**config.mk**
```make
export PLATFORM = asap7
export DESIGN_NAME = mul_div_unit
export DESIGN_NICKNAME = d
export VERILOG_FILES = /design/src/rtl/mul_div_unit_pkg.sv /design/src/rtl/mul_div_unit.sv
export SDC_FILE = /design/constraint.sdc
export NUM_CORES = 1
export LEC_CHECK = 0
export BUFFER_PORTS_ARGS = -buffer_cell BUFx2_ASAP7_75t_R
export CAP_MARGIN = 0
export CORE_AREA = 1 1 11.4 21.9
export CORNER = TC
export CTS_BUF_LIST = BUFx4_ASAP7_75t_R BUFx8_ASAP7_75t_R BUFx16f_ASAP7_75t_R
export CTS_CLUSTER_SIZE = 12
export DETAILED_ROUTE_END_ITERATION = 7
export DIE_AREA = 0 0 12.4 22.9
export PLACE_DENSITY = 0.78
export SETUP_SLACK_MARGIN = 5.0
export SYNTH_ARGS = -nofsm -noshare
export SYNTH_HDL_FRONTEND = slang
export SYNTH_SLANG_ARGS = --single-unit
```
**constraint.sdc**
```tcl
# times in ps, capacitances in fF
create_clock -name clk -period 951 [get_ports clk]
set_input_delay 142.65 -clock clk [delete_from_list [all_inputs] [get_ports clk]]
set_output_delay 142.65 -clock clk [all_outputs]
set_load 3 [all_outputs]
```
**src/rtl/mul_div_unit_pkg.sv**
```systemverilog
// Shared definitions for the iterative multiply/divide unit:
// op encodings, FSM state encoding and the iteration count.
package mul_div_unit_pkg;

  localparam logic OP_MUL = 1'b0;
  localparam logic OP_DIV = 1'b1;

  localparam int ITERATIONS = 16;

  typedef enum logic [1:0] {
    IDLE = 2'b00,
    RUN  = 2'b01,
    DONE = 2'b10
  } state_t;

endpackage

```
**src/rtl/mul_div_unit.sv**
```systemverilog
// Multi-cycle unsigned multiply/divide unit.
// Radix-2 shift-add multiply and restoring divide, one iteration per clock.
// Both datapaths share the FSM and iteration counter; results are held in
// dedicated registers so they stay stable until the next operation completes.
module mul_div_unit
  import mul_div_unit_pkg::*;
#(
  parameter int bus_width   = 16,
  parameter int count_width = 5
) (
  input  logic                 clk,
  input  logic                 rst_n,
  input  logic                 start,
  input  logic                 op,
  input  logic [bus_width-1:0] operand_x,
  input  logic [bus_width-1:0] operand_y,
  output logic                 busy,
  output logic                 done,
  output logic [bus_width-1:0] result_lo,
  output logic [bus_width-1:0] result_hi,
  output logic                 div_by_zero
);

  state_t state_reg, state_next;

  logic                   op_reg;
  logic [bus_width-1:0]   operand_reg;   // multiplicand for MUL, divisor for DIV
  logic [2*bus_width:0]   acc_reg;       // MUL accumulator {carry, hi, lo}
  logic [bus_width:0]     rem_reg;       // DIV partial remainder
  logic [bus_width-1:0]   quot_reg;      // DIV dividend in, quotient out
  logic [count_width-1:0] count_reg;
  logic [bus_width-1:0]   result_lo_reg;
  logic [bus_width-1:0]   result_hi_reg;
  logic                   dbz_reg;

  logic                   accept;
  logic                   zero_div;
  logic                   last_iter;
  logic [bus_width:0]     mul_sum;
  logic [2*bus_width:0]   mul_next;
  logic [bus_width+1:0]   div_shift;
  logic [bus_width+1:0]   div_trial;
  logic [bus_width:0]     rem_next;
  logic [bus_width-1:0]   quot_next;

  assign accept    = start && (state_reg != RUN);
  assign zero_div  = (op == OP_DIV) && (operand_y == '0);
  assign last_iter = (count_reg == count_width'(bus_width - 1));

  // One radix-2 step of each datapath, computed from the current registers.
  always_comb begin
    mul_sum   = {acc_reg[2*bus_width], acc_reg[2*bus_width-1:bus_width]}
              + {1'b0, (acc_reg[0] ? operand_reg : {bus_width{1'b0}})};
    mul_next  = {1'b0, mul_sum, acc_reg[bus_width-1:1]};
    div_shift = {rem_reg, quot_reg[bus_width-1]};
    div_trial = div_shift - {2'b00, operand_reg};
    rem_next  = div_shift[bus_width:0];
    quot_next = {quot_reg[bus_width-2:0], 1'b0};
    if (!div_trial[bus_width+1]) begin
      rem_next  = div_trial[bus_width:0];
      quot_next = {quot_reg[bus_width-2:0], 1'b1};
    end
  end

  // FSM state register.
  always_ff @(posedge clk) begin
    if (!rst_n) state_reg <= IDLE;
    else        state_reg <= state_next;
  end

  // Next-state logic; a start in DONE is accepted just like in IDLE.
  always_comb begin
    state_next = state_reg;
    case (state_reg)
      IDLE, DONE: begin
        if (start) state_next = zero_div ? DONE : RUN;
        else       state_next = IDLE;
      end
      RUN: begin
        if (last_iter) state_next = DONE;
      end
      default: state_next = IDLE;
    endcase
  end

  // Datapath: load on accept, iterate while running, capture results on the last step.
  always_ff @(posedge clk) begin
    if (!rst_n) begin
      op_reg        <= OP_MUL;
      operand_reg   <= '0;
      acc_reg       <= '0;
      rem_reg       <= '0;
      quot_reg      <= '0;
      count_reg     <= '0;
      result_lo_reg <= '0;
      result_hi_reg <= '0;
      dbz_reg       <= 1'b0;
    end else if (accept) begin
      op_reg      <= op;
      operand_reg <= (op == OP_MUL) ? operand_x : operand_y;
      acc_reg     <= {{(bus_width+1){1'b0}}, operand_y};
      rem_reg     <= '0;
      quot_reg    <= operand_x;
      count_reg   <= '0;
      dbz_reg     <= 1'b0;
      if (zero_div) begin
        result_lo_reg <= '1;
        result_hi_reg <= operand_x;
        dbz_reg       <= 1'b1;
      end
    end else if (state_reg == RUN) begin
      count_reg <= count_reg + count_width'(1);
      if (op_reg == OP_MUL) acc_reg <= mul_next;
      else begin
        rem_reg  <= rem_next;
        quot_reg <= quot_next;
      end
      if (last_iter) begin
        if (op_reg == OP_MUL) begin
          result_lo_reg <= mul_next[bus_width-1:0];
          result_hi_reg <= mul_next[2*bus_width-1:bus_width];
        end else begin
          result_lo_reg <= quot_next;
          result_hi_reg <= rem_next[bus_width-1:0];
        end
      end
    end
  end

  assign busy        = (state_reg == RUN);
  assign done        = (state_reg == DONE);
  assign result_lo   = result_lo_reg;
  assign result_hi   = result_hi_reg;
  assign div_by_zero = dbz_reg;

endmodule

```
==> results of run 1 <==
power groups by stage:
stage           logic, W  clock network [W]  registers, W
4_1_cts        0.0000822           0.000225      0.000172
3_5_place_dp   0.0000817                  0      0.000176
2_1_floorplan  0.0000784                  0      0.000170
3_3_place_gp   0.0000810                  0      0.000176
5_1_grt        0.0000859           0.000231      0.000172
6_report       0.0000831           0.000225      0.000172
cell type report:
type / instances / share of cell area, %
flip-flops and latches: 122 / 26.64
multi-input cells: 697 / 56.55
clock buffers: 21 / 4.553
repair buffers: 77 / 4.280
well taps: 154 / 3.363
clock inverters: 11 / 0.9171
inverters: 113 / 3.701
per-layer routing:
layer,global-route usage [%],vias to the layer above,wire length (um),share of wire (%)
M6,0,0,0,0
M5,3.159,2,76,2.6
M3,26.03,721,1518,53
M1,-,3544,-,-
M7,0,-,0,0
M4,3.029,58,345,12
M2,26.85,5189,946,33
through the flow:
step | setup slack (ps) | hold WS, ps | instances | util (%)
after floorplan | 454.5 | 56.59 | 1015 | -
after global placement | 352.2 | 60.68 | 1163 | 58.56
after detailed placement | 339.3 | 59.92 | 1163 | 58.56
after CTS | 437.1 | 60.62 | 1195 | 61.95
after global routing | 420.7 | 64.54 | 1195 | 61.95
final | 431.6 | 61.52 | 1195 | 61.95
kinds of logic after synthesis:
logic type	share of synthesized area, %
AO/OA/AOI/OAI	27.53
XOR/XNOR	8.970
adder cells (fa/ha/maj)	1.834
buffers and inverters	9.244
flip-flops	29.06
AND/OR/NAND/NOR	23.36
worst max-delay path: cells and delay by family:
family | cells | cell delay (ps)
AOI/OAI and AO/OA | 3 | 102
buffers and inverters | 2 | 91
and+or+nand+nor | 5 | 266
cell usage after synthesis (all sizes together) (7+ instances only):
cell type  instances  area share, %
DFFHQN           122             29
INV              113            4.0
BUF               83            5.2
AND3              76            5.4
OA21              72            6.0
AO21              66            4.7
AND2              64            4.6
OA211             61            5.8
OR3               61            4.4
XNOR2             57            7.7
NAND2             49            3.5
OR2               31            2.2
AO32              28            2.7
AO221             22            2.6
NOR2              20            1.5
MAJ               14            1.5
OA22              10            1.2
XOR2              10            1.3
OAI21              9           0.86
AO22               8           0.86
OR4                7           0.58
worst max-delay path by stage:
stage                              end  slack (ps)  cells after the start        from
after floorplan           result_hi[9]         454                     15  acc_reg[0]
after global placement    result_hi[6]         352                     10          op
after detailed placement  result_hi[2]         339                     10          op
after CTS                 result_hi[2]         437                     10          op
after global routing      result_hi[2]         421                     10          op
final                     result_hi[2]         432                     10          op
==> results.txt, run 1 <==
status = finished, final reports clean
register area = 35.58 um2
Vias = 9514
share of layout cells above drive strength 1 = 40.44%
n_diodes = 0
Worst EP required = 1042 ps
CTS HTree Levels = 4
Fin Clk Skew = 9.093 ps
DRC = 0
grt total ovfl = 0
synth-to-layout area growth = 9.101%
critical-path cell list = BUFx2 -> INVx1 -> OR4x1 -> OR4x1 -> OR4x1 -> NOR2x2 -> NOR2x2 -> AO221x1 -> OA211x2 -> OA21x2
root buf cell = BUFx4
Largest register FFs = 32
most frequent cells in the layout = 122 x DFFHQNx1, 113 x INVx1, 76 x AND3x1
fin. max-slew vios = 0
Comb pwr share = 17.3%
crit-path max FO = 32
fin area = 133.5 um2
number of synthesis warnings = 1
f_max = 1.925 GHz
post-layout minimum cycle time = 519.4 ps
CP endpoint kind = flop
hold buffers post-CTS = 0
Top FF cell, synth = DFFHQNx1
reg2reg end = result_hi[9]
setup bufs post-CTS = 0
Net Count, Synth = 1053
Max Cap Viol = 0
vias in the first global route = 8427
cts bufs inserted = 17
syn_area_per_cell = 0.1206 um2
HPWL after DPL = 2021 um
switching share of total power = 27.95%
TritonCTS clock tree = built
hold path depth = 1
Initial DRT Pass Iterations = 4
Multi-input gate area = 75.51 um2
DR iter-0 viols = 200
commonest non-fill, non-tap cell in the layout = DFFHQNx1
clk slew on worst S/H paths = 14 ps
Post-DRT Antenna Nets = 0
kind of critical path = in2reg
Clock Sink Count = 122
WHS Endpoint = result_lo[15]
leak pwr = 132.3 nW
die area = 284.0 um2
most used cell, CP = OR4x1
clock network fraction of total power = 46.8%
R2R cell count = 13
RSZ-0062 raised after global routing = no
FF-to-FF Start = acc_reg[0]
R2R setup slack = 463 ps
placed inst area = 126.2 um2
Initial Util = 56.78%
worst skew pair latency = 109 ps
I/O pin cnt = 71
sequential power share = 35.8%
Slew HR = 18.34%
largest net degree at the start of global routing = 46
Chip Width = 12.40 um
first-pass GRT wire length = 4389 um
Worst path slowest cell = NOR2x2
arrival time worst endpoint = 610 ps
Final setup viols = 0
maximum VDD drop = 2.291 mV
startpoint types = input pin
FILL cells = 1124
routed vias/inst = 7.962
routability cong. = 0.5548
pwr/cell area = 3591 mW/mm2
WL/cell = 2.416 um
Total Power = 0.0004796 W
HP Class = reg2reg
port bufs = 70
all-layer global routing usage = 12.18%
Worst Tran Pin Value = 261.3 ps
Worst path max stage delay = 66 ps
cells after synthesis = 1015
Post-Syn Area = 122.4 um2
CTS Buffer Depth = 2
post-synthesis sequential area ratio = 29.06%
row count = 77
core area = 215.6 um2
Final Cycle Share = 54.61%
Cell variety after synth = 43
hold path start = result_lo[15]
setup TNS = 0 ps
Final Net Count = 1066
Die Ht = 22.90 um
Fin. Hold Viols = 0
NetSw = 0.0001340 W
FF+latch count, synth = 122
Final Routed Wirelength = 2887 um
async set or reset register ratio after synthesis = 0%
Int Pwr = 0.0003454 W
post-cts repair resize count = 0
No activity file was read; power rests on OpenSTA's default activity.
==> run 2: changes to the inputs <==
==> constraint.sdc (replaced) <==
# times in ps, capacitances in fF
create_clock -name clk -period 540 [get_ports clk]
set_input_delay 81 -clock clk [delete_from_list [all_inputs] [get_ports clk]]
set_output_delay 81 -clock clk [all_outputs]
set_load 3 [all_outputs]
==> results.txt, run 2 (synthesis results as in run 1) <==
status = finished, final reports clean (unchanged)
Vias = 9628 (was 9514)
register area = 35.58 um2 (unchanged)
port bufs = 70 (unchanged)
routed vias/inst = 8.017 (was 7.962)
Max Used Layer = M5
Max Cap Viol = 0 (unchanged)
Final setup viols = 0 (unchanged)
Worst Tran Pin Value = 265.8 ps (was 261.3 ps)
kind of critical path = reg2reg (was in2reg)
largest net degree at the start of global routing = 58 (was 46)
CTS Buffer Depth = 2 (unchanged)
Final Net Count = 1074 (was 1066)
wl on M2 = 949 um (was 946 um)
grt total ovfl = 0 (unchanged)
root buf cell = BUFx4 (unchanged)
crit-path max FO = 37 (was 32)
Initial DRT Pass Iterations = 4 (unchanged)
setup bufs post-CTS = 0 (unchanged)
n_diodes = 0 (unchanged)
Worst EP required = 636 ps (was 1042 ps)
setup TNS = 0 ps (unchanged)
Post-DRT Antenna Nets = 0 (unchanged)
clock network fraction of total power = 46.9% (was 46.8%)
sequential power share = 35.5% (was 35.8%)
clk slew on worst S/H paths = 14 ps (about the same)
Final Cycle Share = 87.67%
Comb pwr share = 17.6% (was 17.3%)
dpl cells = 1171 (was 1163)
FILL cells = 1130 (was 1124)
TritonCTS clock tree = built (unchanged)
Chip Width = 12.40 um (unchanged)
Die Ht = 22.90 um (unchanged)
Finished Layout Cells = 1201 (was 1195)
M3 wire length = 1553 um (was 1518 um)
NetSw = 0.0002221 W (was 0.0001340 W)
Initial Util = 56.78% (unchanged)
routability cong. = 0.5660 (was 0.5548)
startpoint types = flop (was input pin)
share of layout cells above drive strength 1 = 40.78% (was 40.44%)
Multi-input gate area = 75.51 um2 (unchanged)
post-cts repair resize count = 0 (unchanged)
leak pwr = 133.6 nW (was 132.3 nW)
all-layer global routing usage = 12.52% (was 12.18%)
maximum VDD drop = 4.619 mV (was 2.291 mV)
die area = 284.0 um2 (unchanged)
Fin Clk Skew = 6.617 ps (was 9.093 ps)
DR iter-0 viols = 286 (was 200)
worst skew pair latency = 107 ps (was 109 ps)
Slew HR = 16.95% (was 18.34%)
f_max = 2.112 GHz
Final Routed Wirelength = 2952 um (was 2887 um)
most frequent cells in the layout = 122 x DFFHQNx1, 113 x INVx1, 76 x AND3x1 (unchanged)
row count = 77 (unchanged)
WL/cell = 2.458 um (was 2.416 um)
cts bufs inserted = 17 (unchanged)
Int Pwr = 0.0006272 W (was 0.0003454 W)
Fin. Hold Viols = 0 (unchanged)
WL M4 = 367 um (was 345 um)
RSZ-0062 raised after global routing = no (unchanged)
HP Class = in2reg (was reg2reg)
HPWL after DPL = 2102 um (was 2021 um)
core area = 215.6 um2 (unchanged)
CP endpoint kind = flop (unchanged)
vias in the first global route = 8680 (was 8427)
hold buffers post-CTS = 0 (unchanged)
fin. max-slew vios = 0 (unchanged)
Final Util = 62.20% (was 61.95%)
pwr/cell area = 6336 mW/mm2 (was 3591 mW/mm2)
Clock Sink Count = 122 (unchanged)
DRC = 0 (unchanged)
I/O pin cnt = 71 (unchanged)
synth-to-layout area growth = 9.529% (was 9.101%)
first-pass GRT wire length = 4509 um (was 4389 um)
switching share of total power = 26.15% (was 27.95%)
Largest register FFs = 32 (unchanged)
arrival time worst endpoint = 570 ps (was 610 ps)
CTS HTree Levels = 4 (unchanged)
post-layout minimum cycle time = 473.4 ps
commonest non-fill, non-tap cell in the layout = DFFHQNx1 (unchanged)
-- run 2: cell count changes in the layout (fill, tap and decap cells not counted) --
| cell | delta |
|---|---|
| BUFx16f | +1 |
| CKINVDCx6p67 | -1 |
| INVx5 | -2 |
| INVx6 | -2 |
| BUFx3 | +8 |
| BUFx4 | +4 |
| INVx2 | -2 |
-- run 2: cell type report --
class	instances	area share [%]
clock inverter	4	0.2393
sequential	122	26.54
tap	154	3.350
multi-input combinational	697	56.32
clock buffer	26	5.079
timing repair buffer	85	4.785
inverter	113	3.687
-- run 2: power groups by stage --
stage | Clock [W] | Combinational [W] | Sequential (W)
6_report | 0.000398 | 0.000150 | 0.000302
5_1_grt | 0.000408 | 0.000154 | 0.000302
4_1_cts | 0.000398 | 0.000148 | 0.000302
3_5_place_dp | 0 | 0.000147 | 0.000309
3_3_place_gp | 0 | 0.000146 | 0.000309
2_1_floorplan | 0 | 0.000138 | 0.000300
-- run 2: routing by layer --
metal / vias to the layer above / global-route usage (%)
M1: 3557 / -
M2: 5197 / 27.54
M3: 792 / 26.85
M4: 82 / 2.900
M5: 0 / 3.340
M6: 0 / 0
M7: - / 0
-- run 2: worst paths after layout --
| kind | from | endpoint | slack, ps | cells after the start |
|---|---|---|---|---|
| hold / removal | operand_x[0] | quot_reg[0] | 23 | 3 |
| hold reg to reg | result_lo[15] | result_lo[15] | 62 | 1 |
| setup / recovery | acc_reg[0] | result_hi[12] | 67 | 11 |
| setup reg to reg | acc_reg[0] | result_hi[12] | 67 | 11 |
-- run 2: through the flow --
step | power, W | setup WS (ps) | hold slack [ps] | cell area [um2]
floorplan | 0.0004378 | 43.47 | 56.59 | 122.4
global placement | 0.0004553 | 67.26 | 61.69 | 126.9
detailed placement | 0.0004562 | 62.47 | 61.37 | 126.9
CTS | 0.0008476 | 79.65 | 21.21 | 134.1
global route | 0.0008645 | 57.02 | 19.79 | 134.1
finish | 0.0008494 | 66.60 | 23.46 | 134.1
-- run 2: critical path, cell delays in order (launching register included) --
cell and delay, ps:
DFFHQNx1 63, BUFx3 56, INVx1 50, AO32x1 48, AO31x2 23, NAND2x1 18
AO221x1 33, OA21x2 26, OA21x2 23, XNOR2x2 37, AO221x1 29, OA211x2 31
==> run 3: changes to the inputs <==
==> constraint.sdc (replaced) <==
# times in ps, capacitances in fF
create_clock -name clk -period 450 [get_ports clk]
set_input_delay 67.5 -clock clk [delete_from_list [all_inputs] [get_ports clk]]
set_output_delay 67.5 -clock clk [all_outputs]
set_load 3 [all_outputs]
==> results.txt, run 3 (synthesis results as in run 1) <==
status = finished, final reports clean (unchanged)
grt total ovfl = 0 (unchanged)
share of layout cells above drive strength 1 = 42.57% (was 40.78%)
commonest non-fill, non-tap cell in the layout = DFFHQNx1 (unchanged)
Final Cycle Share = 97.28% (was 87.67%)
Total Power = 0.001028 W (was 0.0008494 W)
startpoint types = flop (unchanged)
Finished Layout Cells = 1230 (was 1201)
leak pwr = 138.4 nW (was 133.6 nW)
reg2reg end = rem_reg[1] (was result_hi[12])
synth-to-layout area growth = 11.76% (was 9.529%)
Max Cap Viol = 0 (unchanged)
HP Class = in2reg (unchanged)
worst skew pair latency = 109 ps (was 107 ps)
Post-DRT Antenna Nets = 0 (unchanged)
f_max = 2.284 GHz (was 2.112 GHz)
vias in the first global route = 8765 (was 8680)
hold path depth = 3 (unchanged)
Final setup viols = 0 (unchanged)
Initial DRT Pass Iterations = 4 (unchanged)
routed vias/inst = 7.863 (was 8.017)
root buf cell = BUFx4 (unchanged)
fin. max-slew vios = 0 (unchanged)
arrival time worst endpoint = 537 ps (was 570 ps)
Initial Util = 56.78% (unchanged)
most frequent cells in the layout = 122 x DFFHQNx1, 112 x INVx1, 75 x AND3x1 (was 122 x DFFHQNx1, 113 x INVx1, 76 x AND3x1)
hold buffers post-CTS = 0 (unchanged)
R2R setup slack = 12 ps (was 67 ps)
Clock Sink Count = 122 (unchanged)
Worst setup startpoint = rem_reg[0] (was acc_reg[0])
die area = 284.0 um2 (unchanged)
R2R cell count = 10 (was 11)
cts bufs inserted = 17 (unchanged)
Vias = 9672 (was 9628)
dpl cells = 1197 (was 1171)
DR iter-0 viols = 297 (was 286)
Final Routed Wirelength = 2942 um (was 2952 um)
WL/cell = 2.392 um (was 2.458 um)
minimum hold slack = 8.572 ps (was 23.46 ps)
post-layout minimum cycle time = 437.7 ps (was 473.4 ps)
HPWL after DPL = 2124 um (was 2102 um)
Final Net Count = 1101 (was 1074)
CTS HTree Levels = 4 (unchanged)
wl on M2 = 943 um (was 949 um)
I/O pin cnt = 71 (unchanged)
maximum VDD drop = 4.288 mV (was 4.619 mV)
row count = 77 (unchanged)
M3 wire length = 1542 um (was 1553 um)
port bufs = 70 (unchanged)
routability cong. = 0.5701 (was 0.5660)
pwr/cell area = 7512 mW/mm2 (was 6336 mW/mm2)
Worst EP required = 549 ps (was 636 ps)
WHS Endpoint = quot_reg[0] (unchanged)
all-layer global routing usage = 12.55% (was 12.52%)
Largest register FFs = 32 (unchanged)
Die Ht = 22.90 um (unchanged)
core area = 215.6 um2 (unchanged)
largest net degree at the start of global routing = 86 (was 58)
crit-path max FO = 20 (was 37)
hold path start = operand_x[0] (unchanged)
FILL cells = 1125 (was 1130)
TritonCTS clock tree = built (unchanged)
Fin. Hold Viols = 0 (unchanged)
Slew HR = 58.89% (was 16.95%)
FF-to-FF Start = rem_reg[0] (was acc_reg[0])
clk slew on worst S/H paths = 14 ps (about the same)
WL M4 = 360 um (was 367 um)
CP endpoint kind = flop (unchanged)
CTS Buffer Depth = 2 (unchanged)
Chip Width = 12.40 um (unchanged)
first-pass GRT wire length = 4554 um (was 4509 um)
DRC = 0 (unchanged)
Fin Clk Skew = 8.493 ps (was 6.617 ps)
kind of critical path = reg2reg (unchanged)
RSZ-0062 raised after global routing = no (unchanged)
n_diodes = 0 (unchanged)
Worst Tran Pin Value = 131.6 ps (was 265.8 ps)
[run 3: how the worst max path moves through the flow]
stage	end	slack, ps	depth (start not counted)
2_1_floorplan	result_hi[9]	-1	15
3_3_place_gp	result_hi[14]	20	12
3_5_place_dp	result_hi[14]	16	12
4_1_cts	result_hi[14]	15	12
5_1_grt	rem_reg[1]	6	10
6_report	rem_reg[1]	12	10
[run 3: critical path, cell delays in order, from the launching register on]
cell      delay [ps]
DFFHQNx1          73
INVx1             18
AO22x1            35
OA222x2           35
OA211x2           38
OA21x2            31
OA211x2           36
OR2x2             53
AND2x4            36
OR3x1             28
OA211x2           37
[run 3: layout make-up]
| cell class | count | area (um2) | area share [%] |
|---|---|---|---|
| Tap cell | 154 | 4.491 | 3.283 |
| Multi-Input combinational cell | 697 | 75.52 | 55.21 |
| Clock inverter | 12 | 0.9769 | 0.7141 |
| Sequential cell | 122 | 35.58 | 26.01 |
| Clock buffer | 20 | 6.197 | 4.530 |
| Timing Repair Buffer | 112 | 9.069 | 6.630 |
| Inverter | 113 | 4.957 | 3.624 |
[run 3: where the power goes]
part	internal, W	switching (W)
clock network	0.000309	0.000170
registers	0.000341	0.0000145
logic	0.0000945	0.0000986
[run 3: what timing repair did]
item | in CTS | in global routing
resized for setup | 0 | 2
endpoints found under the setup margin | 0 | 3
setup buffers | 0 | 1
[run 3: layer usage]
metal / vias to the layer above / GRT usage [%] / share of wire [%]
M7: - / 0 / 0
M6: 0 / 0 / 0
M5: 0 / 3.340 / 3.2
M4: 90 / 3.329 / 12
M3: 783 / 27.02 / 52
M2: 5185 / 27.10 / 32
M1: 3614 / - / -
[run 3: per-stage QoR]
stage | util, % | area [um2] | setup TNS, ps | setup WS [ps]
2_1_floorplan | - | 122.9 | -0.9569 | -0.9569
3_3_place_gp | 60.08 | 129.5 | 0 | 20.41
3_5_place_dp | 60.08 | 129.5 | 0 | 15.58
4_1_cts | 63.41 | 136.7 | 0 | 14.73
5_1_grt | 63.46 | 136.8 | 0 | 5.768
6_report | 63.46 | 136.8 | 0 | 12.25
